## src/rtl/alu_word_sequencer.sv

```systemverilog
// Multi-cycle wide-operand sequencer in front of a W-bit combinational ALU.
// Define ALU_WORD_SEQ_ERR_EN to reject opcodes 1000-1111 with rsp_err instead of running them.
module alu_word_sequencer #(
    parameter int W      = 32,
    parameter int NWORDS = 2
) (
    input  logic                  clk,
    input  logic                  rst,
    input  logic                  req_valid,
    output logic                  req_ready,
    input  logic [3:0]            req_op,
    input  logic [W*NWORDS-1:0]   req_a,
    input  logic [W*NWORDS-1:0]   req_b,
    input  logic                  req_cin,
    output logic [W-1:0]          alu_A,
    output logic [W-1:0]          alu_B,
    output logic [3:0]            alu_sel,
    output logic                  alu_Cin,
    input  logic [W-1:0]          alu_Y,
    input  logic                  alu_Cout,
    input  logic                  alu_Negative,
    input  logic                  alu_Zero,
    input  logic                  alu_Overflow,
    output logic                  rsp_valid,
    input  logic                  rsp_ready,
    output logic [W*NWORDS-1:0]   rsp_y,
    output logic                  rsp_cout,
    output logic                  rsp_neg,
    output logic                  rsp_zero,
    output logic                  rsp_ovf
`ifdef ALU_WORD_SEQ_ERR_EN
    ,
    output logic                  rsp_err
`endif
);

    localparam int WN   = W * NWORDS;
    localparam int IDXW = (NWORDS > 1) ? $clog2(NWORDS) : 1;
    localparam logic [IDXW-1:0] LAST_IDX = IDXW'(NWORDS - 1);

    localparam logic [3:0] OP_ADD = 4'b0110;
    localparam logic [3:0] OP_SUB = 4'b0111;

    typedef enum logic [1:0] {
        IDLE = 2'd0,
        RUN  = 2'd1,
        DONE = 2'd2
    } state_t;

    state_t            state;
    state_t            state_next;
    logic [IDXW-1:0]   idx;
    logic [WN-1:0]     a_q;
    logic [WN-1:0]     b_q;
    logic [3:0]        op_q;
    logic              carry;
    logic              zacc;
    logic [WN-1:0]     y_q;
    logic              req_arith;
    logic              req_illegal;
    logic              accept;

    assign req_arith = (req_op == OP_ADD) || (req_op == OP_SUB);

`ifdef ALU_WORD_SEQ_ERR_EN
    assign req_illegal = req_op[3];
`else
    assign req_illegal = 1'b0;
`endif

    assign accept    = (state == IDLE) && req_valid;
    assign rsp_valid = (state == DONE);
    assign rsp_y     = y_q;

    always_comb begin
        state_next = state;
        req_ready  = 1'b0;
        alu_A      = '0;
        alu_B      = '0;
        alu_sel    = 4'b0000;
        alu_Cin    = 1'b0;
        case (state)
            IDLE: begin
                req_ready = 1'b1;
                if (req_valid) begin
                    state_next = req_illegal ? DONE : RUN;
                end
            end
            RUN: begin
                alu_A   = a_q[idx*W +: W];
                alu_B   = b_q[idx*W +: W];
                alu_sel = op_q;
                alu_Cin = ((op_q == OP_ADD) || (op_q == OP_SUB)) ? carry : 1'b0;
                if (idx == LAST_IDX) begin
                    state_next = DONE;
                end
            end
            DONE: begin
                if (rsp_ready) begin
                    state_next = IDLE;
                end
            end
            default: state_next = IDLE;
        endcase
        // Nothing may be accepted while reset is being applied.
        if (rst) begin
            req_ready = 1'b0;
        end
    end

    always_ff @(posedge clk) begin
        if (rst) begin
            state    <= IDLE;
            idx      <= '0;
            a_q      <= '0;
            b_q      <= '0;
            op_q     <= 4'b0000;
            carry    <= 1'b0;
            zacc     <= 1'b0;
            y_q      <= '0;
            rsp_cout <= 1'b0;
            rsp_neg  <= 1'b0;
            rsp_zero <= 1'b0;
            rsp_ovf  <= 1'b0;
`ifdef ALU_WORD_SEQ_ERR_EN
            rsp_err  <= 1'b0;
`endif
        end else begin
            state <= state_next;
            if (accept) begin
                a_q   <= req_a;
                b_q   <= req_b;
                op_q  <= req_op;
                carry <= req_arith ? req_cin : 1'b0;
                zacc  <= 1'b1;
                idx   <= '0;
`ifdef ALU_WORD_SEQ_ERR_EN
                rsp_err <= req_illegal;
                if (req_illegal) begin
                    y_q      <= '0;
                    rsp_cout <= 1'b0;
                    rsp_neg  <= 1'b0;
                    rsp_zero <= 1'b0;
                    rsp_ovf  <= 1'b0;
                end
`endif
            end
            // One word per cycle, carry and zero accumulate into the next pass.
            if (state == RUN) begin
                y_q[idx*W +: W] <= alu_Y;
                carry           <= alu_Cout;
                zacc            <= zacc & alu_Zero;
                if (idx == LAST_IDX) begin
                    rsp_cout <= alu_Cout;
                    rsp_neg  <= alu_Negative;
                    rsp_ovf  <= alu_Overflow;
                    rsp_zero <= zacc & alu_Zero;
                end else begin
                    idx <= idx + 1'b1;
                end
            end
        end
    end

endmodule

```

## config.mk

```make
export PLATFORM = ihp-sg13g2
export DESIGN_NAME = alu_word_sequencer
export DESIGN_NICKNAME = d
export VERILOG_FILES = /design/src/rtl/alu_word_sequencer.sv
export SDC_FILE = /design/constraint.sdc
export NUM_CORES = 1
export LEC_CHECK = 0
export ABC_AREA = 1
export BUFFER_PORTS_ARGS = -buffer_cell sg13g2_buf_2
export CAP_MARGIN = 40
export CELL_PAD_IN_SITES_DETAIL_PLACEMENT = 2
export CELL_PAD_IN_SITES_GLOBAL_PLACEMENT = 2
export CORE_UTILIZATION = 36
export DETAILED_ROUTE_END_ITERATION = 12
export GPL_ROUTABILITY_DRIVEN = 0
export PLACE_DENSITY_LB_ADDON = 0.15
export SLEW_MARGIN = 5
export SYNTH_ARGS = -nofsm -noshare
export SYNTH_HDL_FRONTEND = slang
export SYNTH_SLANG_ARGS = --single-unit
```

## constraint.sdc

```tcl
create_clock -name clk -period 1.63 [get_ports clk]
set_input_delay 0.489 -clock clk [delete_from_list [all_inputs] [get_ports clk]]
set_output_delay 0.489 -clock clk [all_outputs]
set_load 0.1 [all_outputs]
```

==> impl_metrics.json, run 1 <==
{
  "ys_ff_latch": 205,
  "crit_buf_inv": 5,
  "dr.pass1.iters": 4,
  "start_kind": "flop",
  "nWellTaps": 0,
  "reg2reg_to": "rsp_y[4]",
  "finalHoldViolations": 0,
  "drv_slew": 0,
  "rows": 58,
  "ir_worst_vdd_mv": 21.9,
  "initial_utilization": 0.364,
  "core_sq_um": 48400,
  "wl_metal3_microns": 22300,
  "p_int_uw": 10900,
  "crit_path_end": "alu_B[31]",
  "area_growth_pct": 50.3,
  "final_antenna_net_count": 0,
  "setup_viol": 66,
  "cp_common_cell": "buf_16",
  "io_buffers": 311,
  "synthTopCellsByArea": "dfrbpq_1 (57%), o21ai_1 (10%), a21oi_1 (7.0%)",
  "wl_per_cell_microns": 29.8,
  "slew-limit-headroom": 0.868,
  "cap_violations": 0,
  "track_usage": 0.0980,
  "worst-path-stages": 8,
  "worstReg2RegStart": "state[1]",
  "grt_max_degree": 9,
  "routed_via_density": 5.22,
  "violations": "setup timing",
  "syn_area_sq_um": 17600,
  "die_w_microns": 256,
  "cp_max_fo": 8,
  "hold_buffers": 0,
  "r2r_cells": 10,
  "grt_pass1_vias": 9960,
  "worstMarginPinSlew_ns": 0.330,
  "arrival_ns": 1.39,
  "crit_chain": "inv_4, nand2_2, nor2b_2, inv_8, buf_8, buf_16, o21ai_1, buf_16",
  "cts_tree": "built",
  "min_period_ns": 1.88,
  "drtIter0Drc": 296,
  "min_path_type": "flop to flop",
  "finalCritPeriodShare": 1.15,
  "rsz0062_at_grt": "yes",
  "max_freq_mhz": 532,
  "ioPinCount": 312,
  "nNetsFinal": 1861,
  "vias": 8817,
  "cts_made_buffers": 31,
  "clock_path_buffers": 3,
  "yosysTopAreaCell": "dfrbpq_1",
  "clk_latency_ns": 0.31,
  "power_frac_clock": 0.305,
  "clkTransAtPathRegs_ns": 0.03,
  "critPathMaxStageDelay_ns": 0.24,
  "ys_warn_count": 1,
  "ys_types": 21,
  "wl_metal4_microns": 390,
  "totalWireLength_microns": 50300,
  "die_height_microns": 256,
  "power.density_nw_per_um2": 528,
  "fin_ws_ns": -0.250,
  "combPwrFrac": 0.164,
  "grt_first_pass_wirelength_microns": 74000,
  "final_common_cell": "buf_2",
  "clockRootBuffer": "buf_8",
  "grt_overflow": 0,
  "clock_skew_ns": 0.00826,
  "drv_fanout": 0,
  "critPathKind": "flop to output port",
  "leakagePower_uw": 1.58,
  "synth_area_per_cell_sq_um": 16.7,
  "setup.worst_path.start": "state[1]",
  "switchingPower_uw": 3100,
  "synthCells": 1058,
  "clock-sinks": 205,
  "synth_top_area_frac": 0.570,
  "fill_cells": 2952,
  "cts_max_level": 2,
  "antenna_found_initial": 0,
  "r2r_setup_slack_ns": 0.14,
  "outcome": "complete, but fails checks",
  "p_seq_frac": 0.531,
  "endpoint_kind": "output port",
  "synth.yosys.seq_area_share": 0.570,
  "dp_cells": 1636,
  "diodes": 0,
  "hpwl_microns": 39600,
  "p_sw_frac": 0.222,
  "cp.required_ns": 1.14,
  "drt-metal2-wl_microns": 27600,
  "drcViolationCount": 0,
  "final_cell_mix": "buf_2 (261), tiehi (205), dfrbpq_1 (203), o21ai_1 (199), inv_1 (139)",
  "final_cells": 1689,
  "cp_top_family": "buffers and inverters",
  "drive_above_1_share": 0.275,
  "fin_util": 0.547,
  "dieArea_sq_um": 65700,
  "cpMaxStageDelayCell": "o21ai_1"
}
-- final cells by class --
type	count	area (sq um)	share of cell area
Sequential cell	205	10000	0.379
Timing Repair Buffer	475	7220	0.273
Multi-Input combinational cell	628	5520	0.208
Tie cell	205	1490	0.0562
Clock buffer	34	1410	0.0533
Inverter	142	797	0.0301
-- flip-flops by register name, summed over array words and instances (netlist names) --
name      count
a_q          64
rsp_zero      1
rsp_neg       1
idx           1
zacc          1
b_q          64
rsp_ovf       1
state         2
rsp_cout      1
op_q          4
carry         1
rsp_y        64
-- metal layers --
layer,track usage,vias to the layer above,part of all wire
Metal5,0,-,0
Metal4,0.00145,0,0.0078
Metal3,0.155,41,0.44
Metal2,0.244,4115,0.55
Metal1,-,4661,-
-- Yosys cell counts --
cell and instances:
nand2_2 1, o21ai_1 199, buf_2 25, inv_1 139, nand3_1 1, buf_1 18
buf_16 10, a21oi_1 136, inv_4 2, nand2b_1 1, buf_8 14, nor3_1 68
nor2b_2 1, nor2b_1 2, tiehi 1, nor2_1 115, nand2_1 73, nor2_2 31
dfrbpq_1 205, buf_4 15, inv_8 1
-- stage by stage --
stage	total power (uW)	setup TNS [ns]	cell area [sq um]	setup WS, ns	hold WS [ns]
2_1_floorplan	8800	-19.22	19100	-0.313	0.265
3_3_place_gp	9550	-0.0800	24100	-0.0312	0.275
3_5_place_dp	9610	-0.206	24100	-0.0676	0.278
4_1_cts	14000	-13.12	26000	-0.252	0.288
5_1_grt	14400	-18.70	26500	-0.337	0.308
6_report	14000	-12.26	26500	-0.250	0.286
-- repair_timing --
action,CTS,global route
setup buffers,17,8
gates cloned,0,0
pin swaps,14,15
gates resized for setup,60,48
setup endpoints to repair,69,105
-- worst min path at each step --
| stage | from | end | slack [ns] | cells past startpoint |
|---|---|---|---|---|
| 2_1_floorplan | b_q[16] | b_q[16] | 0.27 | 2 |
| 3_3_place_gp | a_q[16] | a_q[16] | 0.28 | 2 |
| 3_5_place_dp | b_q[1] | b_q[1] | 0.28 | 2 |
| 4_1_cts | b_q[26] | b_q[26] | 0.29 | 2 |
| 5_1_grt | a_q[26] | a_q[26] | 0.31 | 2 |
| 6_report | a_q[24] | a_q[24] | 0.29 | 2 |
-- cell families after synthesis --
group,share of synthesized area
compound gates,0.172
simple gates,0.135
buf+inv,0.122
flops,0.570
other cells,0.000412
-- tightest hold or removal path: cells and delay by family (launching register included) --
kind                   cells  cell delay, ns
buffers and inverters      1            0.03
AO/OA/AOI/OAI              1            0.05
flip-flops                 1            0.17
-- power groups by stage --
| stage | sequential [uW] | combinational [uW] | clock [uW] |
|---|---|---|---|
| global placement | 7470 | 2080 | 0 |
| floorplan | 7830 | 967 | 0 |
| CTS | 7430 | 2220 | 4320 |
| finish | 7440 | 2290 | 4260 |
| detailed placement | 7490 | 2130 | 0 |
| global route | 7460 | 2450 | 4500 |
Power figures use the tool's default switching activity.
==> inputs of run 2 (changes only) <==
--- a/config.mk
+++ b/config.mk
@@ -13,6 +13,7 @@
 export CORE_UTILIZATION = 36
 export DETAILED_ROUTE_END_ITERATION = 12
 export GPL_ROUTABILITY_DRIVEN = 0
+export MAX_ROUTING_LAYER = Metal4
 export PLACE_DENSITY_LB_ADDON = 0.15
 export SLEW_MARGIN = 5
 export SYNTH_ARGS = -nofsm -noshare
==> run 2 against run 1 <==
Net effect: the flow still finishes with violations (setup timing); first-iteration DRC count shrank 5.1%; critical path depth stayed put; clock skew shrank 0.0014 ns; clock-buffer cell count unchanged; sequential power is essentially flat; utilization unchanged; die area unchanged; clock power about the same; fmax grew 0.96%; sequential cell count unchanged; critical endpoint is now alu_B[1]; largest power group unchanged.
==> impl_metrics.json, run 2 (synthesis results as in run 1) <==
{
  "outcome": "complete, but fails checks",
  "violations": "setup timing",
  "min_path_type": "flop to flop",
  "cap_violations": 0,
  "final_antenna_net_count": 0,
  "initial_utilization": 0.364,
  "min_period_ns": 1.86,
  "fill_cells": 2952,
  "dr.pass1.iters": 4,
  "ir_worst_vdd_mv": 21.9,
  "crit_chain": "inv_4, nand2_2, nor2b_2, inv_8, buf_8, buf_16, o21ai_1, buf_16",
  "clkTransAtPathRegs_ns": 0.03,
  "final_common_cell": "buf_2",
  "grt_pass1_vias": 10027,
  "hold_buffers": 0,
  "core_sq_um": 48400,
  "drive_above_1_share": 0.275,
  "clockRootBuffer": "buf_8",
  "endpoint_kind": "output port",
  "leakagePower_uw": 1.58,
  "final_cell_mix": "buf_2 (261), tiehi (205), dfrbpq_1 (203), o21ai_1 (199), inv_1 (139)",
  "finalCritPeriodShare": 1.14,
  "ioPinCount": 312,
  "die_w_microns": 256,
  "wl_per_cell_microns": 29.8,
  "cp_common_cell": "buf_16",
  "track_usage": 0.135,
  "clock_path_buffers": 3,
  "clock_skew_ns": 0.00690,
  "drcViolationCount": 0,
  "finalHoldViolations": 0,
  "cpMaxStageDelayCell": "o21ai_1",
  "cp_max_fo": 8,
  "io_buffers": 311,
  "setup_viol": 66,
  "slew-limit-headroom": 0.866,
  "grt_first_pass_wirelength_microns": 74300,
  "rows": 58,
  "vias": 8775,
  "cts_tree": "built",
  "rsz0062_at_grt": "yes",
  "clk_latency_ns": 0.31,
  "r2r_setup_slack_ns": 0.14,
  "dieArea_sq_um": 65700,
  "routed_via_density": 5.20,
  "totalWireLength_microns": 50300,
  "power.density_nw_per_um2": 528,
  "nNetsFinal": 1861,
  "start_kind": "flop",
  "cts_max_level": 2,
  "critPathKind": "flop to output port",
  "worstMarginPinSlew_ns": 0.335,
  "total_power_uw": 14000,
  "clock-sinks": 205,
  "critPathMaxStageDelay_ns": 0.23,
  "cp.required_ns": 1.14,
  "die_height_microns": 256,
  "hpwl_microns": 39600,
  "grt_max_degree": 9,
  "fin_ws_ns": -0.233,
  "drtIter0Drc": 281,
  "diodes": 0,
  "nWellTaps": 0,
  "drv_fanout": 0,
  "grt_overflow": 0,
  "max_freq_mhz": 537,
  "arrival_ns": 1.37,
  "antenna_found_initial": 0,
  "whs_ns": 0.287,
  "drv_slew": 0,
  "area_growth_pct": 50.3,
  "cts_made_buffers": 31
}
[run 2: cell counts in the layout (fill, tap and decap cells not counted)]
No cell type changed its count.
[run 2: final cells by class]
type                       instances  area (sq um)  share of cell area
timing repair buffer             475          7220               0.273
inverter                         142           797              0.0301
sequential                       205         10000               0.379
multi-input combinational        628          5520               0.208
clock buffer                      34          1410              0.0533
tie                              205          1490              0.0562
[run 2: what timing repair did]
action	in CTS	in global routing
setup buffers	17	8
pin swaps	14	15
gates resized for setup	60	48
setup endpoints to repair	69	105
[run 2: per-stage QoR]
| step | area, sq um | utilization | setup WS, ns | setup TNS [ns] | instances |
|---|---|---|---|---|---|
| after floorplan | 19100 | - | -0.313 | -19.22 | 1262 |
| after global placement | 24100 | 0.498 | -0.0312 | -0.0800 | 1635 |
| after detailed placement | 24100 | 0.498 | -0.0676 | -0.206 | 1636 |
| after CTS | 26000 | 0.538 | -0.252 | -13.12 | 1685 |
| after global routing | 26500 | 0.547 | -0.336 | -18.63 | 1689 |
| final | 26500 | 0.547 | -0.233 | -11.97 | 1689 |
[run 2: path summary, 6_finish.rpt]
check            from        end  cells past startpoint
max          state[1]   alu_B[1]                      8
min           a_q[24]    a_q[24]                      2
max reg2reg  state[1]  rsp_y[46]                     14
min reg2reg   a_q[24]    a_q[24]                      2
[run 2: critical path: cells and delay by family (launching register included)]
kind                   cells  cell delay [ns]
AOI/OAI and AO/OA          1             0.23
buffers and inverters      5             0.44
DFF                        1             0.19
and+or+nand+nor            2             0.21
[run 2: per-layer routing]
layer / up-vias / routed length, microns / track usage
Metal3: 57 / 22200 / 0.156
Metal4: 0 / 533 / 0.00145
Metal2: 4058 / 27500 / 0.243
Metal1: 4660 / - / -
Metal5: - / 0 / -
[run 2: report_power, final]
part / internal [uW] / switching [uW] / total [uW]
clock: 2750 / 1510 / 4260
sequential: 7310 / 121 / 7430
combinational: 825 / 1470 / 2290
==> inputs of run 3 (changes only) <==
--- a/config.mk
+++ b/config.mk
@@ -10,7 +10,7 @@
 export CAP_MARGIN = 40
 export CELL_PAD_IN_SITES_DETAIL_PLACEMENT = 2
 export CELL_PAD_IN_SITES_GLOBAL_PLACEMENT = 2
-export CORE_UTILIZATION = 36
+export CORE_UTILIZATION = 34
 export DETAILED_ROUTE_END_ITERATION = 12
 export GPL_ROUTABILITY_DRIVEN = 0
 export MAX_ROUTING_LAYER = Metal4
==> constraint.sdc (replaced) <==
create_clock -name clk -period 1.93 [get_ports clk]
set_input_delay 0.579 -clock clk [delete_from_list [all_inputs] [get_ports clk]]
set_output_delay 0.579 -clock clk [all_outputs]
set_load 0.1 [all_outputs]
==> run 3 against run 2 <==
Net effect: highest routed layer unchanged; utilization shrank 3.5 points; setup slack gained 0.22 ns; the run still ends with setup timing unresolved; clock skew grew 0.0042 ns; largest power group unchanged; cell area shrank 2.2%; sequential cell count is the same.
==> impl_metrics.json, run 3 (synthesis results as in run 1) <==
{
  "final_antenna_net_count": 0,
  "total_power_uw": 11800,
  "drv_fanout": 0,
  "clockRootBuffer": "buf_8",
  "wl_per_cell_microns": 29.6,
  "slew-limit-headroom": 0.881,
  "core_sq_um": 50600,
  "critPathKind": "flop to output port",
  "min_path_type": "flop to flop",
  "track_usage": 0.129,
  "worstMarginPinSlew_ns": 0.298,
  "area_growth_pct": 47.0,
  "cp.required_ns": 1.35,
  "routed_via_density": 5.16,
  "whs_ns": 0.284,
  "crit_buf_inv": 5,
  "vias": 8635,
  "max_freq_mhz": 516,
  "totalWireLength_microns": 49500,
  "r2r_setup_slack_ns": 0.37,
  "min_period_ns": 1.94,
  "cap_violations": 0,
  "clock_skew_ns": 0.0111,
  "die_height_microns": 263,
  "drtIter0Drc": 353,
  "critPathMaxStageDelay_ns": 0.21,
  "diodes": 0,
  "fin_ws_ns": -0.00879,
  "wl_metal4_microns": 560,
  "wl_metal3_microns": 21700,
  "rsz0062_at_grt": "yes",
  "cts_made_buffers": 31,
  "grt_overflow": 0,
  "final_common_cell": "buf_2",
  "clock-sinks": 205,
  "finalCritPeriodShare": 1.00,
  "grt_pass1_vias": 10016,
  "antenna_found_initial": 0,
  "dr.pass1.iters": 5,
  "drcViolationCount": 0,
  "grt_first_pass_wirelength_microns": 74600,
  "cts_tree": "built",
  "r2r_cells": 10,
  "grt_max_degree": 9,
  "dieArea_sq_um": 69000,
  "nNetsFinal": 1846,
  "placed_cell_area_sq_um": 24100,
  "setup_viol": 3,
  "outcome": "complete, but fails checks",
  "reg2reg_to": "rsp_y[44]",
  "final_cell_mix": "buf_2 (265), tiehi (205), dfrbpq_1 (203), o21ai_1 (199), inv_1 (139)",
  "clock_path_buffers": 3,
  "start_kind": "flop",
  "drive_above_1_share": 0.260,
  "fin_util": 0.512,
  "ioPinCount": 312,
  "final_cell_area_sq_um": 25900,
  "io_buffers": 311,
  "violations": "setup timing",
  "power.density_nw_per_um2": 454,
  "hold_buffers": 0,
  "worstReg2RegStart": "state[1]",
  "clk_latency_ns": 0.31,
  "cts_max_level": 2,
  "crit_chain": "inv_4, nand2_2, nor2b_2, inv_8, buf_8, buf_4, o21ai_1, buf_16",
  "nWellTaps": 0,
  "cpMaxStageDelayCell": "o21ai_1",
  "holdPathEnd": "b_q[15]",
  "clkTransAtPathRegs_ns": 0.03,
  "setup-tns-final_ns": -0.0191,
  "whs_path_depth": 2,
  "finalHoldViolations": 0,
  "leakagePower_uw": 1.72,
  "ir_worst_vdd_mv": 6.45,
  "drv_slew": 0,
  "hpwl_microns": 40100,
  "min-delay-start": "b_q[15]",
  "die_w_microns": 263,
  "cp_top_family": "buffers and inverters",
  "arrival_ns": 1.36,
  "endpoint_kind": "output port",
  "initial_utilization": 0.348,
  "cp_max_fo": 8,
  "rows": 59,
  "drt-metal2-wl_microns": 27200
}
## run 3: cell count changes in the layout (fill, tap and decap cells not counted)
cell / change
buf_4: -4
nor3_2: -1
buf_1: +1
nand2_1: +8
nor2_2: -4
buf_8: -10
nor2_1: +4
buf_2: +4
nor3_1: +1
buf_16: -6
nand2_2: -8
## run 3: stage by stage
stage	std cells	setup WS, ns
detailed placement	1630	0.163
global placement	1630	0.229
floorplan	1262	-0.103
CTS	1673	-0.0521
finish	1674	-0.00879
global route	1674	-0.110
## run 3: repair_timing
action	4_1_cts	5_1_grt
endpoints found under the setup margin	64	64
setup buffers	10	1
pin swaps	11	13
resized for setup	35	19
## run 3: power by group
group	internal, uW	switching [uW]
Clock	2320	1300
Combinational	645	1210
Sequential	6180	99.0
Total	9140	2610
## run 3: worst max path at each step
stage,startpoint,to,slack [ns],depth (start not counted)
CTS,state[1],alu_B[15],-0.05,8
detailed placement,state[1],alu_B[30],0.16,8
global route,state[1],alu_B[20],-0.11,7
finish,state[1],alu_B[30],-0.009,8
global placement,state[1],alu_B[2],0.23,8
floorplan,state[1],alu_A[0],-0.10,8
## run 3: tightest hold or removal path: cells and delay by family, from the launching register on
| family | cells | cell delay [ns] |
|---|---|---|
| AO/OA/AOI/OAI | 1 | 0.05 |
| buffers and inverters | 1 | 0.03 |
| flip-flops | 1 | 0.17 |
## run 3: routing by layer
metal | GRT usage | share of wire
Metal2 | 0.235 | 0.55
Metal3 | 0.147 | 0.44
Metal4 | 0 | 0.011
Metal5 | - | 0
## run 3: layout make-up
cell class / instances / area [sq um]
inverters: 142 / 797
clock buffers: 34 / 1410
fillers: 3197 / 24700
flip-flops and latches: 205 / 10000
repair buffers: 460 / 6700
tie cells: 205 / 1490
multi-input cells: 628 / 5470
